**src/rtl/uart_pkt_ctrl.sv**
```systemverilog
// Packet controller behind the UART byte receiver: parity check, frame parse
// (A5, LEN, payload, CSUM), speculative payload FIFO with commit/rollback, output stream.
module uart_pkt_ctrl #(
    parameter int PARITY_ODD = 0,
    parameter int MAX_LEN    = 16,
    parameter int FIFO_DEPTH = 16
) (
    input  logic       clk,
    input  logic       rst,
    input  logic       rx_valid,
    input  logic [7:0] rx_data,
    input  logic       rx_parity,
    output logic       pkt_valid,
    output logic [7:0] pkt_data,
    output logic       pkt_last,
    input  logic       pkt_ready,
    output logic       pkt_done,
    output logic       err_parity,
    output logic       err_len,
    output logic       err_csum,
    output logic       err_ovf,
    output logic       busy
);

    localparam int AW = $clog2(FIFO_DEPTH);

    typedef enum logic [1:0] {IDLE, LEN, PAYLOAD, CSUM} state_t;

    state_t      state, state_n;
    logic [AW:0] wptr_t, wptr_t_n;
    logic [AW:0] wptr_c, wptr_c_n;
    logic [AW:0] rptr, rptr_n;
    logic [7:0]  len, len_n;
    logic [7:0]  cnt, cnt_n;
    logic [7:0]  sum, sum_n;
    logic        done_n, par_n, len_err_n, csum_n, ovf_n;

    logic [8:0]  mem [FIFO_DEPTH];
    logic [8:0]  head;
    logic        wr_en;
    logic [8:0]  wr_word;
    logic [AW:0] occ;
    logic [7:0]  sum_add;
    logic        parity_ok;
    logic        xfer;

    assign parity_ok = ((^rx_data) ^ 1'(PARITY_ODD)) == rx_parity;
    // Occupancy counts committed and tentative entries against the pre-read rptr.
    assign occ       = wptr_t - rptr;
    assign sum_add   = sum + rx_data;
    assign head      = mem[rptr[AW-1:0]];
    assign pkt_valid = (wptr_c != rptr);
    assign pkt_data  = pkt_valid ? head[7:0] : '0;
    assign pkt_last  = pkt_valid ? head[8] : 1'b0;
    assign busy      = (state != IDLE);
    assign xfer      = pkt_valid && pkt_ready;
    assign rptr_n    = rptr + {{AW{1'b0}}, xfer};

    always_comb begin
        state_n   = state;
        wptr_t_n  = wptr_t;
        wptr_c_n  = wptr_c;
        len_n     = len;
        cnt_n     = cnt;
        sum_n     = sum;
        done_n    = 1'b0;
        par_n     = 1'b0;
        len_err_n = 1'b0;
        csum_n    = 1'b0;
        ovf_n     = 1'b0;
        wr_en     = 1'b0;
        wr_word   = {(cnt == 8'(len - 8'd1)), rx_data};
        if (rx_valid) begin
            if (!parity_ok) begin
                par_n    = 1'b1;
                wptr_t_n = wptr_c;
                state_n  = IDLE;
            end else begin
                case (state)
                    IDLE: begin
                        if (rx_data == 8'hA5) state_n = LEN;
                    end
                    LEN: begin
                        if (rx_data != 8'd0 && rx_data <= 8'(MAX_LEN)) begin
                            len_n   = rx_data;
                            sum_n   = rx_data;
                            cnt_n   = '0;
                            state_n = PAYLOAD;
                        end else begin
                            len_err_n = 1'b1;
                            state_n   = IDLE;
                        end
                    end
                    PAYLOAD: begin
                        if (occ == (AW+1)'(FIFO_DEPTH)) begin
                            ovf_n    = 1'b1;
                            wptr_t_n = wptr_c;
                            state_n  = IDLE;
                        end else begin
                            wr_en    = 1'b1;
                            wptr_t_n = wptr_t + 1'b1;
                            cnt_n    = cnt + 8'd1;
                            sum_n    = sum_add;
                            if (cnt == 8'(len - 8'd1)) state_n = CSUM;
                        end
                    end
                    CSUM: begin
                        if (sum_add == 8'd0) begin
                            wptr_c_n = wptr_t;
                            done_n   = 1'b1;
                        end else begin
                            wptr_t_n = wptr_c;
                            csum_n   = 1'b1;
                        end
                        state_n = IDLE;
                    end
                    default: state_n = IDLE;
                endcase
            end
        end
    end

    always_ff @(posedge clk or posedge rst) begin
        if (rst) begin
            state      <= IDLE;
            wptr_t     <= '0;
            wptr_c     <= '0;
            rptr       <= '0;
            len        <= '0;
            cnt        <= '0;
            sum        <= '0;
            pkt_done   <= 1'b0;
            err_parity <= 1'b0;
            err_len    <= 1'b0;
            err_csum   <= 1'b0;
            err_ovf    <= 1'b0;
        end else begin
            state      <= state_n;
            wptr_t     <= wptr_t_n;
            wptr_c     <= wptr_c_n;
            rptr       <= rptr_n;
            len        <= len_n;
            cnt        <= cnt_n;
            sum        <= sum_n;
            pkt_done   <= done_n;
            err_parity <= par_n;
            err_len    <= len_err_n;
            err_csum   <= csum_n;
            err_ovf    <= ovf_n;
        end
    end

    always_ff @(posedge clk) begin
        if (wr_en) mem[wptr_t[AW-1:0]] <= wr_word;
    end

endmodule

```
**config.mk**
```make
export PLATFORM = ihp-sg13g2
export DESIGN_NAME = uart_pkt_ctrl
export DESIGN_NICKNAME = d
export VERILOG_FILES = /design/src/rtl/uart_pkt_ctrl.sv
export SDC_FILE = /design/constraint.sdc
export NUM_CORES = 1
export LEC_CHECK = 0
export ABC_AREA = 1
export BUFFER_PORTS_ARGS = -buffer_cell sg13g2_buf_2
export CAP_MARGIN = 10
export CORE_MARGIN = 24
export CORE_UTILIZATION = 55
export DETAILED_ROUTE_END_ITERATION = 12
export GPL_TIMING_DRIVEN = 0
export PLACE_DENSITY_LB_ADDON = 0.12
export SYNTH_ARGS = -nofsm -noshare
export SYNTH_HDL_FRONTEND = slang
export SYNTH_SLANG_ARGS = --single-unit
export TNS_END_PERCENT = 1
```
**constraint.sdc**
```tcl
create_clock -name clk -period 3.74 [get_ports clk]
set_clock_uncertainty 0.2 [all_clocks]
set_input_delay 0.187 -clock clk [delete_from_list [all_inputs] [get_ports clk]]
set_output_delay 0.187 -clock clk [all_outputs]
set_load 0.01 [all_outputs]
```
**ihp-sg13g2_excerpts/config.mk**
```make
# Some lines of ihp-sg13g2/config.mk
# A value set with ?= is a default, which the design's own settings replace.
export DONT_USE_CELLS += \
sg13g2_lgcp_1 \
sg13g2_sighold \
sg13g2_slgcp_1 \
sg13g2_dfrbp_2
export MIN_ROUTING_LAYER    ?= Metal2
export MAX_ROUTING_LAYER    ?= Metal5
```
**ihp-sg13g2_excerpts/tech.lef**
```lef
# Some lines of ihp-sg13g2/lef/sg13g2_tech.lef
LAYER Metal2
  TYPE ROUTING ;
  DIRECTION VERTICAL ;
  PITCH 0.48 ;
  WIDTH 0.20 ;
END Metal2
LAYER Metal3
  TYPE ROUTING ;
  DIRECTION HORIZONTAL ;
  PITCH 0.42 ;
  WIDTH 0.20 ;
END Metal3
LAYER Metal4
  TYPE ROUTING ;
  DIRECTION VERTICAL ;
  PITCH 0.48 ;
  WIDTH 0.20 ;
END Metal4
LAYER Metal5
  TYPE ROUTING ;
  DIRECTION HORIZONTAL ;
  PITCH 0.42 ;
  WIDTH 0.20 ;
END Metal5
# Some lines of ihp-sg13g2/lef/sg13g2_stdcell.lef
SITE CoreSite
  CLASS CORE ;
  SIZE 0.48 BY 3.78 ;
END CoreSite
```
**ihp-sg13g2_excerpts/setRC.tcl**
```tcl
# Some lines of ihp-sg13g2/setRC.tcl
# Resistance in kohm and capacitance in pF, per um of wire. Final timing uses extracted values instead.
set_layer_rc -layer Metal2 -resistance 2.53519E-03 -capacitance 1.69121E-04
set_layer_rc -layer Metal3 -resistance 1.54329E-03 -capacitance 1.82832E-04
set_layer_rc -layer Metal4 -resistance 6.31424E-04 -capacitance 1.66454E-04
set_layer_rc -layer Metal5 -resistance 6.84051E-04 -capacitance 8.57431E-05
set_wire_rc -signal -resistance 2.07259E-03 -capacitance 1.73072E-04
set_wire_rc -clock -resistance 2.48603E-03 -capacitance 1.44812E-04
```
**ihp-sg13g2_excerpts/cells.lib**
```liberty
/* An excerpt, not the whole library; the values are those that the flow read. It holds, for a
   selection of cell families, the type with the most total area after synthesis of the first run.
   It also covers part of the worst setup path after layout of the first run. Delay tables are given
   for some arcs of that path, cut to the rows and columns near its slews and loads. Of an arc's
   conditions, only those that set its delay on the path are kept. Everything else is left out. */
/* ihp-sg13g2/lib/sg13g2_stdcell_typ_1p20V_25C.lib */
library (sg13g2_stdcell_typ_1p20V_25C) {
  delay_model : table_lookup;
  capacitive_load_unit (1,pf);
  leakage_power_unit : "1pW";
  time_unit : "1ns";
  voltage_unit : "1V";
  input_threshold_pct_fall : 50;
  input_threshold_pct_rise : 50;
  nom_temperature : 25;
  nom_voltage : 1.2;
  output_threshold_pct_fall : 50;
  output_threshold_pct_rise : 50;
  slew_lower_threshold_pct_fall : 20;
  slew_lower_threshold_pct_rise : 20;
  slew_upper_threshold_pct_fall : 80;
  slew_upper_threshold_pct_rise : 80;
  operating_conditions (sg13g2_stdcell_typ_1p20V_25C) {
    process : 1;
    temperature : 25;
    voltage : 1.2;
  }
  lu_table_template (TIMING_DELAY_7x7ds1) {
    variable_1 : input_net_transition;
    variable_2 : total_output_net_capacitance;
  }
  cell (sg13g2_a21oi_1) {
    area : 9.072;
    cell_leakage_power : 114.477;
    pin (Y) {
      direction : "output";
      function : "!((A1*A2)+B1)";
    }
    pin (A1) {
      direction : "input";
      capacitance : 0.00301392;
    }
    pin (A2) {
      direction : "input";
      capacitance : 0.00304949;
    }
    pin (B1) {
      direction : "input";
      capacitance : 0.00287829;
    }
  }
  cell (sg13g2_a22oi_1) {
    area : 10.8486;
    pin (Y) {
      direction : "output";
      function : "!((A1*A2)+(B1*B2))";
      timing () {
        related_pin : "B2";
        timing_sense : negative_unate;
        timing_type : combinational;
        when : "(A1 * !A2)";
        cell_rise (TIMING_DELAY_7x7ds1) {
          index_1 ("0.0966, 0.174");
          index_2 ("0.001, 0.0234, 0.039");
          values ( \
            "0.0767183, 0.216653, 0.307048", \
            "0.0944001, 0.250369, 0.341671" \
          );
        }
      }
    }
    pin (A1) {
      direction : "input";
      capacitance : 0.00310361;
    }
    pin (A2) {
      direction : "input";
      capacitance : 0.00309569;
    }
    pin (B1) {
      direction : "input";
      capacitance : 0.00303787;
    }
    pin (B2) {
      direction : "input";
      capacitance : 0.00301539;
    }
  }
  cell (sg13g2_buf_1) {
    area : 7.2576;
    pin (X) {
      direction : "output";
      function : "A";
      timing () {
        related_pin : "A";
        timing_sense : positive_unate;
        timing_type : combinational;
        cell_rise (TIMING_DELAY_7x7ds1) {
          index_1 ("0.0186, 0.0966, 0.174");
          index_2 ("0.0234, 0.039, 0.0648");
          values ( \
            "0.115315, 0.158891, 0.230819", \
            "0.149228, 0.192875, 0.26469", \
            "0.170779, 0.214343, 0.286279" \
          );
        }
      }
    }
    pin (A) {
      direction : "input";
      capacitance : 0.00226339;
    }
  }
  cell (sg13g2_dfrbpq_1) {
    area : 48.9888;
    cell_leakage_power : 510.516;
    pin (Q) {
      direction : "output";
      function : "IQ";
    }
    pin (CLK) {
      direction : "input";
      capacitance : 0.00276968;
    }
    pin (D) {
      direction : "input";
      capacitance : 0.00141962;
    }
    pin (RESET_B) {
      direction : "input";
      capacitance : 0.00508666;
    }
    ff (IQ,IQN) {
      clear : "RESET_B'";
      clocked_on : "CLK";
      next_state : "D";
    }
  }
  cell (sg13g2_inv_1) {
    area : 5.4432;
    cell_leakage_power : 63.0032;
    pin (Y) {
      direction : "output";
      function : "!(A)";
    }
    pin (A) {
      direction : "input";
      capacitance : 0.00286745;
    }
  }
  cell (sg13g2_nand2_1) {
    area : 7.2576;
    cell_leakage_power : 81.2456;
    pin (Y) {
      direction : "output";
      function : "!(A*B)";
      timing () {
        related_pin : "A";
        timing_sense : negative_unate;
        timing_type : combinational;
        cell_fall (TIMING_DELAY_7x7ds1) {
          index_1 ("0.0186, 0.0966, 0.174, 0.3294");
          index_2 ("0.001, 0.0234");
          values ( \
            "0.0301493, 0.124142", \
            "0.0529312, 0.165599", \
            "0.0657727, 0.201198", \
            "0.083334, 0.257155" \
          );
        }
      }
    }
    pin (A) {
      direction : "input";
      capacitance : 0.00288593;
    }
    pin (B) {
      direction : "input";
      capacitance : 0.00297812;
    }
  }
  cell (sg13g2_nor2_2) {
    area : 10.8864;
    pin (Y) {
      direction : "output";
      function : "!(A+B)";
      timing () {
        related_pin : "A";
        timing_sense : negative_unate;
        timing_type : combinational;
        cell_fall (TIMING_DELAY_7x7ds1) {
          index_1 ("0.0186, 0.0966");
          index_2 ("0.0234, 0.039, 0.0648");
          values ( \
            "0.0508169, 0.0683908, 0.097183", \
            "0.091966, 0.11369, 0.145627" \
          );
        }
      }
    }
    pin (A) {
      direction : "input";
      capacitance : 0.00580332;
    }
    pin (B) {
      direction : "input";
      capacitance : 0.00560432;
    }
  }
  cell (sg13g2_o21ai_1) {
    area : 9.072;
    cell_leakage_power : 126.64;
    pin (Y) {
      direction : "output";
      function : "!((A1+A2)*B1)";
    }
    pin (A1) {
      direction : "input";
      capacitance : 0.00337155;
    }
    pin (A2) {
      direction : "input";
      capacitance : 0.0033406;
    }
    pin (B1) {
      direction : "input";
      capacitance : 0.00320963;
    }
  }
}
```
-- Word-level counts from Yosys, hierarchy flattened
Memories as Yosys holds them, arrays and structs flattened.
Cells that the tools add are included.
- register bits after elaboration: 46
- bits in latches: 0
- RAM bits: 144
- memory bits (read-only): 0
- input bits: 13
- output and inout port bits: 16
- word-level logic and storage cells: 88
- memories kept: 1
- memories (memory ; words ; bits a word ; rd ports ; clocked after Yosys merged registers in ; write ports ; RTL line ; source):
    mem ; 16 ; 9 ; 1 ; 0 ; 1 ; 38 ; logic [8:0] mem [FIFO_DEPTH];
- $add $sub $neg: 6
- multipliers: 0
- divide/modulo/power cells: 0
- order comparisons: 1
- eq/ne operators: 13
- shift operators: 0
- multiplexer cells: 42
- bitwise gates (word level): 0
- reduce and logical (&&, ||, !) cells: 13
- operators by type and width (kind ; count):
    two-way mux 8 bit ; 5
    one-hot mux 8 bit (2 select lines) ; 2
    two-way mux 1 bit ; 25
    two-way mux 5 bit ; 3
    two-way mux 2 bit ; 5
    one-hot mux 5 bit (2 select lines) ; 1
    adder 8 x 1 -> 8 bit (second input constant) ; 1
    adder 8 bit ; 1
    equality test 8 bit ; 1
    equality test 8 bit (second input constant) ; 1
    less-or-equal comparator 8 x 5 -> 1 bit (second input constant) ; 1
    logical NOT 8 bit ; 1
    one-hot mux 2 bit (4 select lines) ; 1
    nonzero test 8 bit ; 1
    parity 8 bit ; 1
    subtractor 8 x 1 -> 8 bit (second input constant) ; 1
    AND reduction 3 bit ; 2
    adder 5 x 1 -> 5 bit ; 1
    adder 5 x 1 -> 5 bit (second input constant) ; 1
    equality test 5 bit (second input constant) ; 1
    != test 5 bit ; 1
    AND reduction 5 bit ; 1
    subtractor 5 bit ; 1
    equality test 2 bit (second input constant) ; 2
    other kinds (11) ; 14

-- Depth between registers and ports, before layout
Gate-level depths: netlist of the first run.
- depth in word-level cells: 8
- depth in mapped cells: 20
- mapped depth without buffers: 19

-- Worst setup path after synthesis of the first run
No wires, ideal clock.
- kind: in2reg
- start point: input port rx_data[2]
- end point: register cnt[7]
- library setup time: 126 ps
- arrival: 1518 ps
- required time: 3414 ps
- slack: 1896 ps
- cell stages on the path: 19
- path buffers: 1
- path through: buf_8 -> xnor2_1 -> xnor2_1 -> xnor2_1 -> xor2_1 -> inv_2 -> nor2_2 -> inv_2 -> nor2_2 -> inv_4 -> nand2_2 -> nand2_2 -> inv_2 -> nand2_2 -> nor2_2 -> nand2_2 -> inv_2 -> nor2_1 -> nor3_2
- cells in the longest elaborated chain, start to end: 4
- elaborated cells between the ends (all ways): 7
- those cells by class: order compare: 1; eq/ne: 2; reduce/logical: 4
- ends and longest elaborated chain (element ; RTL line ; source):
    start, declared ; 11 ; input logic [7:0] rx_data,
    less-or-equal comparator 8 x 5 -> 1 bit / nonzero test 8 bit (equally long branches) ; 84 ; if (rx_data != 8'd0 && rx_data <= 8'(MAX_LEN)) begin
    logical AND 1 bit ; 84 ;
    != test 2 bit (no line) ; -- ;
    AND reduction 5 bit (no line) * ; -- ;
    end signal, assigned ; 143 ; cnt <= cnt_n;
    end, declared ; 34 ; logic [7:0] cnt, cnt_n;
Every way passes the cells marked *; elsewhere a longest branch is shown, timed or not.
A chain may end at the register's enable or synchronous reset.

-- Worst setup path in the final report of the first run
- start point: register rptr[2]
- end point: memory mem[3][7]
- cells in the longest elaborated chain, start to end: 8
- ends and longest elaborated chain (element ; RTL line ; source):
    start, declared ; 32 ; logic [AW:0] rptr, rptr_n;
    start signal, assigned ; 141 ; rptr <= rptr_n;
    subtractor 5 bit ; 49 ; assign occ = wptr_t - rptr;
    equality test 5 bit ; 95 ; if (occ == (AW+1)'(FIFO_DEPTH)) begin
    two-way mux 1 bit ; 95 ;
    two-way mux 1 bit ; 79 ; case (state)
    two-way mux 1 bit ; 74 ; if (!parity_ok) begin
    two-way mux 1 bit ; 73 ; if (rx_valid) begin
    two-way mux 1 bit ; 154 ; if (wr_en) mem[wptr_t[AW-1:0]] <= wr_word;
    two-way mux 1 bit (not written as such) ; 154 ;
    end, declared ; 38 ;
No other way between the ends.

-- Use of the excerpt's cells after synthesis of the first run
- instances and area (library cell ; count ; total area (um^2)):
    dfrbpq_1 ; 190 ; 9307.9
    o21ai_1 ; 216 ; 1959.6
    nand2_1 ; 215 ; 1560.4
    a21oi_1 ; 111 ; 1007.0
    inv_1 ; 112 ; 609.6
    buf_1 ; 54 ; 391.9
    nor2_2 ; 7 ; 76.2
    a22oi_1 ; 2 ; 21.7
    types not in the excerpt (24) ; 268 ; 2950.2
    total ; 1175 ; 17884.5

-- Slew, load and delay along the final worst setup path of the first run
With extracted wires. A load is pins plus wire; the timer also models wire resistance, so a delay can differ from the table's value at that load.
- kind: reg2reg
- launch clock arrival: 0.3701 ns
- arcs (library cell ; timing arc ; edge in and out ; wire delay to the input (ns) ; input slew (ns) ; fanout ; load (pF) ; arc delay (ns) ; arrival at the output (ns)):
    dfrbpq_1 ; CLK -> Q ; rise -> rise ; 0.0000 ; 0.0271 ; 1 ; 0.0032 ; 0.1669 ; 0.5370
    buf_2 ; A -> X ; rise -> rise ; 0.0000 ; 0.0251 ; 8 ; 0.0474 ; 0.1299 ; 0.6669
    inv_2 ; A -> Y ; rise -> fall ; 0.0003 ; 0.1032 ; 2 ; 0.0086 ; 0.0490 ; 0.7162
    buf_1 ; A -> X ; fall -> fall ; 0.0001 ; 0.0324 ; 8 ; 0.0518 ; 0.1756 ; 0.8918
    a22oi_1 ; B2 -> Y ; fall -> rise ; 0.0004 ; 0.1649 ; 1 ; 0.0037 ; 0.1110 ; 1.0033
    nand2_1 ; A -> Y ; rise -> fall ; 0.0000 ; 0.0860 ; 1 ; 0.0034 ; 0.0616 ; 1.0649
    a21oi_1 ; B1 -> Y ; fall -> rise ; 0.0000 ; 0.0433 ; 1 ; 0.0064 ; 0.0855 ; 1.1505
    nand2_2 ; A -> Y ; rise -> fall ; 0.0001 ; 0.0800 ; 6 ; 0.0352 ; 0.1312 ; 1.2817
    inv_2 ; A -> Y ; fall -> rise ; 0.0006 ; 0.1287 ; 7 ; 0.0361 ; 0.1159 ; 1.3982
    nor2_1 ; B -> Y ; rise -> fall ; 0.0003 ; 0.1021 ; 2 ; 0.0098 ; 0.0748 ; 1.4733
    inv_1 ; A -> Y ; fall -> rise ; 0.0001 ; 0.0518 ; 3 ; 0.0147 ; 0.0741 ; 1.5476
    nor2_2 ; A -> Y ; rise -> fall ; 0.0001 ; 0.0712 ; 6 ; 0.0368 ; 0.0959 ; 1.6436
    inv_4 ; A -> Y ; fall -> rise ; 0.0001 ; 0.0740 ; 2 ; 0.0133 ; 0.0385 ; 1.6823
    buf_1 ; A -> X ; rise -> rise ; 0.0001 ; 0.0301 ; 8 ; 0.0554 ; 0.2091 ; 1.8915
    nor2_1 ; B -> Y ; rise -> fall ; 0.0002 ; 0.2297 ; 3 ; 0.0153 ; 0.1315 ; 2.0232
    nand2_1 ; A -> Y ; fall -> rise ; 0.0003 ; 0.0985 ; 1 ; 0.0038 ; 0.0550 ; 2.0785
    buf_2 ; A -> X ; rise -> rise ; 0.0000 ; 0.0453 ; 2 ; 0.0155 ; 0.0911 ; 2.1696
    buf_1 ; A -> X ; rise -> rise ; 0.0003 ; 0.0426 ; 8 ; 0.0516 ; 0.2031 ; 2.3730
    buf_4 ; A -> X ; rise -> rise ; 0.0027 ; 0.2149 ; 3 ; 0.0316 ; 0.1798 ; 2.5556
    buf_1 ; A -> X ; rise -> rise ; 0.0001 ; 0.0540 ; 8 ; 0.0554 ; 0.2194 ; 2.7750
    nand2_1 ; A -> Y ; rise -> fall ; 0.0004 ; 0.2300 ; 1 ; 0.0036 ; 0.0894 ; 2.8649
    o21ai_1 ; B1 -> Y ; fall -> rise ; 0.0000 ; 0.0665 ; 1 ; 0.0031 ; 0.0493 ; 2.9142
- arrival: 2.9142 ns
- required time: 3.7766 ns
- slack: 0.8624 ns

==> run summary, run 1 <==
The run finished, with violations left. The checks that failed: fanout limit. The maximum VDD drop is 10400 uV.

The worst hold path passes through 3 cells. The clock period minus worst slack is 2.88 ns, and the slew at the pin with the worst max-slew slack is 0.674 ns. The share of the synthesized netlist area taken by xor and xnor gates was 3.73%. Summing all multi-input logic gate instances after layout gives 7050 um2. Summed over all cells, the static leakage comes to 780 nW.

Setup repair after global routing left no endpoint under its margin. Summing internal, switching and leakage power gives 7.06 mW. The final layout contains 1489 nets. The tools report the capture point of the worst path as mem[3][7]$_DFFE_PP_. The worst register-to-register path ends at mem[3][7]$_DFFE_PP_.

The power density normalized to cell area was 331 nW/um2; the final wirelength was 41000 um. The logs give 1601 for the number of filler cells placed in the layout and 66.7% for the final cell utilization of the core. The worst register-to-register path has a setup slack of 0.86 ns. By area the synthesized netlist is led by sg13g2_dfrbpq_1 (52%), sg13g2_o21ai_1 (11%), sg13g2_nand2_1 (8.7%), sg13g2_a21oi_1 (5.6%), sg13g2_inv_1 (3.4%). The clock transition at the register clock pins on the worst setup and hold paths after CTS is 0.03 ns.

Launch point of the worst reg-to-reg path: rptr[2]$_DFF_PP0_. For the worst flop-to-flop path, the logic depth is 21. The run gives 73.1% as the worst-case headroom to the max-slew limit. Of all cell types, the one taking the most synthesized area is sg13g2_dfrbpq_1.

The tree is rooted in a sg13g2_buf_8. For this design, the sink count on the clock tree is 190. For the number of global-route vias before repair, the log shows 8920.

After global routing the overflow that remains totals 0. Multiplexer cells account for 0.812% of the synthesized area. The run gives 47 as the number of rows in the core area. The worst-case clock buffer depth was 3; the total number of vias was 8961. The run gives 0 ns as the total negative slack for setup checks. Walking the worst path, the cells encountered are buf_2, inv_2, buf_1, a22oi_1, nand2_1, a21oi_1, nand2_2, inv_2, nor2_1, inv_1, nor2_2, inv_4, buf_1, nor2_1, nand2_1, buf_2, buf_1, buf_4, buf_1, nand2_1, o21ai_1.

By area, the combinational part of the netlist is dominated by compound AO/OA/AOI/OAI gates. The final count of hold timing violations is 0. The most common cell after layout, fill and taps aside is sg13g2_o21ai_1.

The flow inserted 0 tap cells. The synthesized netlist devotes 16.4% of its cell area to simple gates. Counting the buffers created by CTS gives 49. The synthesized design contains 190 register bits. The cell count after synthesis was 1175; the maximum single-stage delay on the critical path was 0.22 ns. The logs give 2420 um for the sum of Metal4 wire segment lengths after detailed routing and 55.9% for the initial core utilization. The tools report the number of post-CTS setup repair buffers as 0.

Wire segments on Metal3 add up to 18600 um in the final route. For this run, design rule violations remaining after detail routing come to 0. For this run, the register share of the synthesized area comes to 52.0%.

At the worst endpoint, the required time is 3.78 ns. The congestion estimate from routability-driven global placement came to 0.484. In this run the vertical extent of the chip is 228 um. The logs give 2.91 ns for the arrival time reported for the critical path endpoint and 17 for the maximum number of pins on one net before global-route repair. The number of max-fanout violations in the final report is 1.

The setup slack at placement was 0.901 ns. The region available for standard cell placement spans 32000 um2. Once detail routing completed, the nets flagged for antenna violations numbered 0. Final number of max-transition violations: 0. During placement, the flow inserted port buffers numbering 20. Type of the worst min-delay path: primary input to flip-flop. The library cells used most frequently in the layout, excluding fill and tap cells, are sg13g2_o21ai_1 (216), sg13g2_nand2_1 (215), sg13g2_dfrbpq_1 (190).

The die covers 52100 um2. In this run the worst setup path begins at rptr[2]$_DFF_PP0_. The tools report the final HPWL from detailed placement as 31500 um. The count of synthesis-stage warnings from yosys is 1, and the post-synthesis area per instance is 15.2 um2. Global routing used 10.6% of the available tracks across all layers.

Detail-routed via count per cell: 6.07. Worst setup slack after layout: 0.862 ns. The type of element launching the critical path is a flip-flop.

The clock tree synthesis step divided the H-tree into 5 levels. After synthesis the cells add up to 17900 um2. The Metal2 layer wirelength in the final routing is 20000 um, and the number of I/O pins is 29. The worst setup path is captured at a flip-flop.

Registers take 9310 um2. The area added between synthesis and finish is 19.2%. The first-pass GRT wire length is 62200 um, and the final antenna diode count is 0. The logs give 0 for the final number of setup-violating endpoints and 565 for the number of DRC markers after the initial detailed-route iteration. Of all nets on the critical path, the largest fanout is 8. The routed wire length per instance is 27.8 um, and the count of different cell masters after synthesis is 32. The tools report the length of the first detailed-routing pass in iterations as 4. Cell repeated most along the worst path: sg13g2_buf_1. By startpoint and endpoint, the worst setup path is classified as flip-flop to flip-flop. Final clock period utilization by the worst path: 76.9%. TritonCTS built the clock tree.

Clock latency on the worst-skew pair, taken at its later pin, is 0.37 ns. The area fraction of the dominant cell type after synthesis is 52.0%. The complex-gate fraction of the synthesized area is 18.4%, and the ratio of cells with drive above 1 in the final layout is 9.01%.

Static timing analysis puts the maximum clock frequency at 0.348 GHz. The horizontal die dimension was 228 um; the max capacitance violation total was 0. Initial antenna violation count: 0. The standard cell with the maximum stage delay on the critical path is sg13g2_buf_1.
[Yosys cell counts]
cell             number
sg13g2_a21o_1        22
sg13g2_nor3_1        13
sg13g2_o21ai_1      216
sg13g2_nor4_1         2
sg13g2_nor4_2         1
sg13g2_nand2_1      215
sg13g2_nand4_1        3
sg13g2_a221oi_1       2
sg13g2_a21oi_1      111
sg13g2_xor2_1        19
sg13g2_inv_2          7
sg13g2_nand3_1       55
sg13g2_buf_1         54
sg13g2_nor3_2         3
sg13g2_tiehi          1
sg13g2_inv_4          1
sg13g2_nand3b_1       1
sg13g2_nand2_2        8
sg13g2_buf_8          2
sg13g2_nor2b_1        4
sg13g2_nand2b_1       2
sg13g2_a22oi_1        2
sg13g2_xnor2_1       27
sg13g2_nor2_2         7
sg13g2_buf_2         18
sg13g2_buf_4         17
sg13g2_dfrbpq_1     190
sg13g2_and3_1         5
sg13g2_inv_1        112
sg13g2_nor2_1        46
sg13g2_mux2_1         8
sg13g2_and2_1         1
[worst max-delay path, delay by kind of cell (launching register included)]
kind                   cells  cell delay, ns
buffers and inverters     11            1.49
flip-flops                 1            0.17
AND/OR/NAND/NOR            7            0.63
AO/OA/AOI/OAI              3            0.25
[cell families (layout without fill, tap and decap cells)]
kind of cell           count (synthesis)  in the layout
AND/OR/NAND/NOR                      366            366
other                                  1            144
XOR/XNOR                              46             46
buffers and inverters                211            369
AO/OA/AOI/OAI                        353            353
multiplexers                           8              8
flip-flops                           190            190
[power by group]
group          switching, mW  internal [mW]
combinational           1.22          0.630
sequential             0.117           3.18
clock                  0.637           1.27
[layout make-up]
class / count / area share, %
flip-flops and latches: 190 / 43.7
multi-input cells: 773 / 33.1
clock buffers: 49 / 7.05
tie cells: 144 / 4.90
repair buffers: 107 / 4.15
plain buffers: 91 / 3.98
inverters: 120 / 3.15
clock inverters: 2 / 0.0511
[sequential cells by signal (all words and copies together), names as in the netlist, 2 cells and up]
signal / cells
wptr_t: 5
cnt: 8
state: 2
sum: 8
rptr: 5
len: 8
wptr_c: 5
mem: 144
[per-layer routing]
metal,track usage (%),part of all wire [%],up-vias
Metal1,-,-,4467
Metal2,25.2,49,4138
Metal3,17.5,45,347
Metal4,0.627,5.9,9
Metal5,0,0.19,-
[worst min path at each step]
stage | endpoint | start | slack [ns]
floorplan | len[7]$_DFFE_PP0P_ | len[7]$_DFFE_PP0P_ | 0.07
global placement | len[7]$_DFFE_PP0P_ | len[7]$_DFFE_PP0P_ | 0.08
detailed placement | len[7]$_DFFE_PP0P_ | len[7]$_DFFE_PP0P_ | 0.08
CTS | err_len$_DFF_PP0_ | rx_data[6] | 0.01
global route | err_len$_DFF_PP0_ | rx_data[6] | 0.06
finish | err_len$_DFF_PP0_ | rx_data[6] | 0.04
[metrics by stage]
step | std cells | hold slack [ns] | instance area (um2)
final | 1476 | 0.0420 | 21300
after detailed placement | 1417 | 0.0772 | 19700
after global routing | 1476 | 0.0562 | 21300
after CTS | 1476 | 0.0119 | 21300
after floorplan | 1318 | 0.0651 | 18900
after global placement | 1338 | 0.0754 | 19100
[timing repair]
item,CTS,global route
hold buffers,8,0
gates resized for setup,0,0
hold endpoints to repair,22,0
Power figures use the tool's default switching activity.
==> run 2, diff against run 1 <==
Settings changed: ABC_AREA 1 to 0.
Clock period 3.74 ns to 2.7 ns, I/O delays scaled along.
==> run 2 against run 1 <==
Net effect:
- the flow still finishes with violations (fanout limit)
- die area decreased by 0.57%
- routed wire length down 21%
- core utilization grew 1.1 points
- critical path depth shrank 6
- total power up 16%
- area after synthesis fell by 0.72%
- via count decreased by 25%
- global-route usage is 2.2 points lower
- final area fell by 0.77%
- count of clock-buffer cells in the layout is the same
- register-to-register slack lost 0.62 ns
==> run summary, run 2 <==
Violated checks: fanout limit (unchanged). The final instance count without filler cells is 1145 (was 1476). The run gives 3 (unchanged) as the worst-case clock buffer depth. The area added between synthesis and finish is 19.2% (about the same), and the initial antenna violation count is 0 (unchanged). The tools report the initial core utilization as 56.9% (was 55.9%). Final-stage net count: 1158 (was 1489). The cell count after synthesis was 857 (was 1175). The tools report the overall overflow remaining after global route as 0 (unchanged). The flip-flop and latch count after synthesis was 190 (unchanged); the worst path required time was 2.75 ns (was 3.78 ns). Leading cell types in the layout, fill and taps excluded: sg13g2_dfrbpq_1 (190), sg13g2_tiehi (144), sg13g2_buf_1 (114) (was sg13g2_o21ai_1 (216), sg13g2_nand2_1 (215), sg13g2_dfrbpq_1 (190)). The worst-case headroom to the max-slew limit is 81.9% (was 73.1%). The most used flip-flop cell after synthesis was sg13g2_dfrbpq_1 (unchanged). The logs give 0 (unchanged) for the final antenna diode count and 46 (was 47) for the number of rows in the core area. The ratio of cells with drive above 1 in the final layout is 10.7% (was 9.01%), and the flip-flop count of the largest register after layout is 144 (unchanged).

The tools report the area of the core as 31200 um2 (was 32000 um2). The clock transition at the register clock pins on the worst setup and hold paths after CTS was 0.03 ns (about the same); the final number of setup-violating endpoints was 0 (unchanged). The clock root buffer is sg13g2_buf_8 (unchanged).

The number of CTS-inserted buffers was 49 (unchanged); the slew at the pin with the worst max-slew slack was 0.454 ns (was 0.674 ns). Setup repair after global routing left no endpoint under its margin. The run gives 32300 um (was 41000 um) as the final wirelength. The tools report the global placer's final weighted congestion as 0.484 (about the same).

The tools report the cell total after placement as 1081 (was 1417). The final count of hold timing violations is 0 (unchanged). Type of the worst setup path: primary input to flip-flop (was flip-flop to flip-flop). CTS H-tree depth: 5 (unchanged). Top cells by count, synth: sg13g2_dfrbpq_1 (190), sg13g2_mux2_1 (111), sg13g2_nand2_1 (87) (was sg13g2_o21ai_1 (216), sg13g2_nand2_1 (215), sg13g2_dfrbpq_1 (190)). The run gives 0 (unchanged) as the well-tap cell count. The logs give 24500 um (was 31500 um) for the final HPWL from detailed placement and 1 (unchanged) for the number of max-fanout violations in the final report. The maximum VDD drop is 6860 uV (was 10400 uV), and the final clock period utilization by the worst path is 93.1%. The floorplan die area is 51800 um2 (was 52100 um2).

The detail-routed via count per cell works out to 5.91 (was 6.07). The horizontal die dimension is 228 um (about the same). The port buffer count came out at 19 (was 20). The count of synthesis-stage warnings from yosys was 1 (unchanged). The tools report the leakage power of the design as 766 nW (was 780 nW). The placement-stage cell area was 19400 um2 (was 19700 um2).

For the clock latency on the worst-skew pair, the log shows 0.37 ns (about the same). Post-synth design cell area: 17800 um2 (was 17900 um2). The vertical extent of the die works out to 228 um (about the same). The type of element launching the critical path was a primary input (was a flip-flop). Maximum number of pins on one net before global-route repair: 17 (unchanged). The tools report the number of I/O pins as 29 (unchanged). The number of DRC markers after the initial detailed-route iteration was 285 (was 565). The routed wire length per instance was 28.2 um (was 27.8 um). The number of global-route vias before repair was 7083 (was 8920); the biggest fanout along the worst timing path was 8 (unchanged).

The count of different cell masters after synthesis was 35 (was 32); the power density normalized to cell area was 387 nW/um2 (was 331 nW/um2). The run gives 6762 (was 8961) as the total number of vias. Leading cell types by total area after synthesis: sg13g2_dfrbpq_1 (52%), sg13g2_mux2_1 (11%), sg13g2_mux4_1 (8.8%), sg13g2_o21ai_1 (3.7%), sg13g2_nand2_1 (3.6%) (was sg13g2_dfrbpq_1 (52%), sg13g2_o21ai_1 (11%), sg13g2_nand2_1 (8.7%), sg13g2_a21oi_1 (5.6%), sg13g2_inv_1 (3.4%)). The max capacitance violation total was 0 (unchanged). The most common cell after layout, fill and taps aside is sg13g2_dfrbpq_1 (was sg13g2_o21ai_1). The area fraction of the dominant cell type after synthesis is 52.4% (was 52.0%), and the final number of max-transition violations is 0 (unchanged). The tools report the final antenna-violating net count as 0 (unchanged). The length of the first detailed-routing pass in iterations is 5 (was 4).

For the final cell utilization of the core, the log shows 67.8% (was 66.7%). The logs give 0.0619 ns (was 0.0420 ns) for the post-route worst hold slack and 190 (unchanged) for the total clock sinks. The total global-route track usage is 8.41% (was 10.6%).

The post-synthesis area per instance was 20.7 um2 (was 15.2 um2). TritonCTS built the clock tree. The run gives 0.398 GHz as the maximum clock frequency. The library cell with the largest summed area after synthesis is sg13g2_dfrbpq_1 (unchanged). The tools report the arrival time reported for the critical path endpoint as 2.56 ns (was 2.91 ns).

The critical path capture point type is a flip-flop (unchanged). For the first-pass GRT wire length, the log shows 49400 um (was 62200 um). The run gives 21200 um2 (was 21300 um2) as the final non-filler cell area. The flow ran to the end, but the final reports show violations. The worst path needs 2.51 ns of the cycle, external delays included. The tools report the total negative slack for setup checks as 0 ns (unchanged).

Type of the worst min-delay path: primary input to flip-flop (unchanged). Post-route DRC violation count: 0 (unchanged). Library cell with the highest instance count after synthesis: sg13g2_dfrbpq_1 (was sg13g2_o21ai_1). The run gives 52.4% (was 52.0%) as the sequential fraction of the synthesis area.
[run 2: cell types whose count changed after synthesis, moves of 14 or more]
cell	previous run	this run
sg13g2_a21o_1	22	8
sg13g2_a21oi_1	111	30
sg13g2_inv_1	112	22
sg13g2_mux2_1	8	111
sg13g2_mux4_1	0	41
sg13g2_nand2_1	215	87
sg13g2_nand3_1	55	10
sg13g2_o21ai_1	216	73
[run 2: where the power goes]
group	internal, mW	switching, mW	total, mW
Combinational	0.909	0.699	1.61
Clock	1.76	0.875	2.64
Sequential	3.93	0.0240	3.95
[run 2: cell type report]
cell class | count | area, um2
Fill cell | 1427 | 10100
Sequential cell | 190 | 9310
Buffer | 87 | 806
Multi-Input combinational cell | 557 | 7520
Clock inverter | 2 | 10.9
Clock buffer | 49 | 1500
Tie cell | 144 | 1050
Inverter | 22 | 120
Timing Repair Buffer | 94 | 851
[run 2: cell families after synthesis]
| kind of cell | Yosys count | share of synthesized area (%) |
|---|---|---|
| flip-flops | 190 | 52.4 |
| XOR/XNOR | 51 | 4.17 |
| buffers and inverters | 109 | 5.21 |
| AO/OA/AOI/OAI | 124 | 6.79 |
| AND/OR/NAND/NOR | 230 | 11.2 |
| multiplexers | 152 | 20.1 |
| other | 1 | 0.0409 |
[run 2: path summary, 6_finish.rpt]
check | slack (ns) | start | endpoint | cells after the start
worst min register to register | 0.08 | mem[13][4]$_DFFE_PP_ | mem[13][4]$_DFFE_PP_ | 2
min in group asynchronous | 0.33 | rst | len[3]$_DFFE_PP0P_ | 4
worst max-delay path | 0.19 | rx_data[6] | mem[11][5]$_DFFE_PP_ | 15
max in group asynchronous | 1.24 | rst | cnt[5]$_DFFE_PP0P_ | 7
worst max register to register | 0.24 | len[0]$_DFFE_PP0P_ | state[0]$_DFFE_PP0P_ | 11
worst min-delay path | 0.06 | rx_data[2] | sum[2]$_DFFE_PP0P_ | 5
[run 2: through the flow]
| stage | setup slack [ns] | total power [mW] |
|---|---|---|
| floorplan | 0.890 | 5.26 |
| global placement | 0.465 | 5.51 |
| detailed placement | -0.0114 | 5.58 |
| CTS | 0.0668 | 8.21 |
| global route | 0.0172 | 8.43 |
| finish | 0.188 | 8.20 |
[run 2: critical path, cell delays in order]
cell,delay (ns)
sg13g2_dlygate4sd3_1,0.39
sg13g2_buf_8,0.10
sg13g2_xnor2_1,0.10
sg13g2_xnor2_1,0.11
sg13g2_xnor2_1,0.17
sg13g2_xor2_1,0.20
sg13g2_nand4_1,0.23
sg13g2_buf_4,0.14
sg13g2_buf_2,0.15
sg13g2_nor3_2,0.13
sg13g2_buf_8,0.11
sg13g2_nand2_2,0.11
sg13g2_buf_4,0.12
sg13g2_buf_1,0.18
sg13g2_mux2_1,0.18
[run 2: timing repair]
item                                   CTS  global route
hold buffers                            12             0
setup endpoints to repair                8            32
setup buffers                            0             1
endpoints found under the hold margin   37             0
resized for setup                        2             3
pin swaps                                0             3
[run 2: per-layer routing]
| metal | wire length, um | up-vias | track usage, % |
|---|---|---|---|
| Metal1 | - | 3600 | - |
| Metal2 | 16800 | 3073 | 19.9 |
| Metal3 | 15000 | 83 | 14.2 |
| Metal4 | 491 | 6 | 0.0424 |
| Metal5 | 26 | - | 0 |
==> run 3, diff against run 2 <==
Clock period 2.7 ns to 2.5 ns, I/O delays scaled along.
==> run 3 against run 2 <==
Net effect:
- the run still ends with fanout limit unresolved
- via count increased by 0.33%
- clock power rose by 8.0%
- register-to-register slack got worse by 0.07 ns
- flip-flop and latch count stayed put
- sequential share of layout area shrank 0.083 points
- count of clock-buffer cells in the layout did not move
- first-iteration DRC count rose by 3.9%
- cell count is essentially flat
- hold slack lost 0.031 ns
- sequential power up 8.1%
- critical endpoint unchanged
- largest cell class unchanged
==> run summary, run 3 (same netlist as run 2, synthesis figures left out) <==
The run finished, with violations left. Violated checks: fanout limit (unchanged). Setup slack of the most critical reg-to-reg path: 0.17 ns (was 0.24 ns). The power density normalized to cell area was 418 nW/um2 (was 387 nW/um2). The area of the core is 31200 um2 (unchanged), and the clock period minus worst slack is 2.37 ns. The arrival time reported for the critical path endpoint came out at 2.42 ns (was 2.56 ns). For the final antenna diode count, the log shows 0 (unchanged).

The number of max-fanout violations in the final report was 1 (unchanged). For the post-route worst hold slack, the log shows 0.0306 ns (was 0.0619 ns). The tools report the number of DRC markers after the initial detailed-route iteration as 296 (was 285).

The sequential cell area is 9310 um2 (unchanged), and the final clock period utilization by the worst path is 94.8%. The run gives 17 (unchanged) as the maximum number of pins on one net before global-route repair. The worst-case headroom to the max-slew limit came out at 82.9% (was 81.9%). The logs give 1159 (was 1158) for the final-stage net count and 0 (unchanged) for the max capacitance violation total. The maximum single-stage delay on the critical path came out at 0.36 ns (was 0.39 ns). The vertical extent of the die was 228 um (unchanged). The setup slack at placement is -0.201 ns (was -0.0114 ns), and the total number of vias is 6784 (was 6762). Worst path required time: 2.55 ns (was 2.75 ns). The worst setup slack after layout came out at 0.129 ns (was 0.188 ns). The overall overflow remaining after global route came out at 0 (unchanged). The final number of setup-violating endpoints is 0 (unchanged). The leakage power of the design was 763 nW (was 766 nW). The cell total after placement was 1081 (unchanged); the worst path buffer plus inverter count was 6 (was 7). The ratio of cells with drive above 1 in the final layout came out at 11.6% (was 10.7%). The flip-flop count of the largest register after layout works out to 144 (unchanged). Static timing analysis puts the maximum clock frequency at 0.422 GHz. The clock transition at the register clock pins on the worst setup and hold paths after CTS was 0.03 ns (about the same); the number of CTS-inserted buffers was 49 (unchanged). The most congested layer reported by global routing is Metal2 (unchanged). For the global placer's final weighted congestion, the log shows 0.484 (unchanged). The standard cell with the maximum stage delay on the critical path was sg13g2_dlygate4sd3_1 (unchanged).

Horizontal die dimension: 228 um (unchanged). The final non-filler cell area is 21200 um2 (about the same). Total clock sinks: 190 (unchanged). TritonCTS built the clock tree. The maximum VDD drop is 6460 uV (was 6860 uV). The tools report the final antenna-violating net count as 0 (unchanged).

Routed wire length per instance: 28.2 um (about the same). Length of the first detailed-routing pass in iterations: 5 (unchanged). The clock root buffer is sg13g2_buf_8 (unchanged). The total global-route track usage was 8.41% (about the same). Cell repeated most along the worst path: sg13g2_buf_2 (was sg13g2_xnor2_1). For the number of global-route vias before repair, the log shows 7087 (was 7083). The tools report the total negative slack for setup checks as 0 ns (unchanged).

The type of the worst setup path is primary input to flip-flop (unchanged). The global routing Metal3 resource utilization was 14.2% (about the same); the CTS H-tree depth was 5 (unchanged). The launch instance of the worst min-delay path was rx_data[5] (was rx_data[2]). The run gives 56.9% (unchanged) as the initial core utilization.

The tools report the final wirelength as 32400 um (was 32300 um). The number of I/O pins was 29 (unchanged). The Metal2 usage is 19.9% (about the same). Critical path's top delay family: buffers and inverters (unchanged). The logs give 1146 (was 1145) for the final instance count without filler cells and 0 (unchanged) for the post-route DRC violation count. The terminus of the critical flop-to-flop path was mem[11][5]$_DFFE_PP_ (was state[0]$_DFFE_PP0P_). The first-pass GRT wire length was 49500 um (was 49400 um); the path depth of the worst reg2reg path was 13 (was 11).

Cell breakdown of the critical path: dlygate4sd3_1, buf_2, xnor2_1, xnor2_1, xor2_1, nand4_1, buf_4, buf_2, nor3_2, nand2_2, buf_4, buf_2, mux2_1 (was dlygate4sd3_1, buf_8, xnor2_1, xnor2_1, xnor2_1, xor2_1, nand4_1, buf_4, buf_2, nor3_2, buf_8, nand2_2, buf_4, buf_1, mux2_1). Type of element launching the critical path: a primary input (unchanged). The slew at the pin with the worst max-slew slack came out at 0.428 ns (was 0.454 ns). The well-tap cell count was 0 (unchanged). Setup repair after global routing could not meet its margin everywhere. The final cell utilization of the core was 67.9% (was 67.8%); the count of cell instances traversed by the critical path was 13 (was 15). The biggest fanout along the worst timing path came out at 8 (unchanged).

The most common cell after layout, fill and taps aside was sg13g2_dfrbpq_1 (unchanged). The number of instances on the worst hold path came out at 7 (was 5). The area added between synthesis and finish was 19.4% (was 19.2%); the area occupied by multi-input gates was 7520 um2 (unchanged). The tools report the hold path endpoint as sum[6]$_DFFE_PP0P_ (was sum[2]$_DFFE_PP0P_). The run gives 24500 um (unchanged) as the final HPWL from detailed placement. The number of filler cells placed in the layout came out at 1433 (was 1427). The final number of max-transition violations is 0 (unchanged). Worst-case clock buffer depth: 3 (unchanged).

The launch point of the worst reg-to-reg path is rptr[1]$_DFF_PP0_ (was len[0]$_DFFE_PP0P_). The port buffer count works out to 19 (unchanged). The placement-stage cell area is 19400 um2 (unchanged).

Critical path capture point type: a flip-flop (unchanged). The run gives 46 (unchanged) as the number of rows in the core area. The floorplan die area was 51800 um2 (unchanged); the detail-routed via count per cell was 5.92 (was 5.91). Leading cell types in the layout, fill and taps excluded: sg13g2_dfrbpq_1 (190), sg13g2_tiehi (144), sg13g2_mux2_1 (111) (was sg13g2_dfrbpq_1 (190), sg13g2_tiehi (144), sg13g2_buf_1 (114)). Post-layout total power: 8.87 mW (was 8.20 mW).

Type of the worst min-delay path: primary input to flip-flop (unchanged). The tools report the Metal4 global-route usage as 0.0424% (unchanged). The final count of hold timing violations is 0 (unchanged). The clock latency on the worst-skew pair was 0.37 ns (about the same); the initial antenna violation count was 0 (unchanged).
==> run 3: cell types whose count changed in the layout (fill, tap and decap cells not counted), sizes merged <==
| cell | delta |
|---|---|
| dlygate4sd3 | +1 |
==> run 3: power breakdown <==
part	switching, mW	total [mW]	internal (mW)
clock network	0.944	2.85	1.90
logic	0.755	1.75	0.999
registers	0.0262	4.27	4.25
==> run 3: final cells by class <==
class                   count  share of cell area [%]
flip-flops and latches    190                    43.9
clock inverters             2                  0.0514
clock buffers              49                    7.10
multi-input cells         557                    35.5
repair buffers             95                    4.19
inverters                  22                   0.565
plain buffers              87                    3.82
tie cells                 144                    4.93
==> run 3: metal layers <==
| metal | vias to the layer above | wire, um |
|---|---|---|
| Metal4 | 2 | 608 |
| Metal5 | - | 4 |
| Metal3 | 108 | 15000 |
| Metal2 | 3079 | 16800 |
| Metal1 | 3595 | - |
==> run 3: tightest hold or removal path, cell delays in order <==
cell and delay, ns:
sg13g2_buf_8 0.06, sg13g2_nor2_1 0.06, sg13g2_a21oi_1 0.07, sg13g2_nand2_1 0.07, sg13g2_xnor2_1 0.08, sg13g2_nand2_1 0.05
sg13g2_o21ai_1 0.05
==> run 3: worst max path at each step <==
| stage | startpoint | endpoint | slack, ns |
|---|---|---|---|
| global route | rptr[2]$_DFF_PP0_ | pkt_data[6] | -0.007 |
| floorplan | sum[1]$_DFFE_PP0P_ | wptr_c[2]$_DFFE_PP0P_ | 0.70 |
| global placement | rx_data[4] | mem[11][5]$_DFFE_PP_ | 0.28 |
| CTS | rptr[3]$_DFF_PP0_ | pkt_data[6] | 0.03 |
| detailed placement | rx_data[2] | mem[11][5]$_DFFE_PP_ | -0.20 |
| finish | rx_data[3] | mem[11][5]$_DFFE_PP_ | 0.13 |
==> run 3: repair_timing <==
action,4_1_cts,5_1_grt
resized for setup,8,11
setup buffers,0,1
pin swaps,1,4
endpoints found under the hold margin,39,0
endpoints found under the setup margin,39,35
hold buffers,13,0
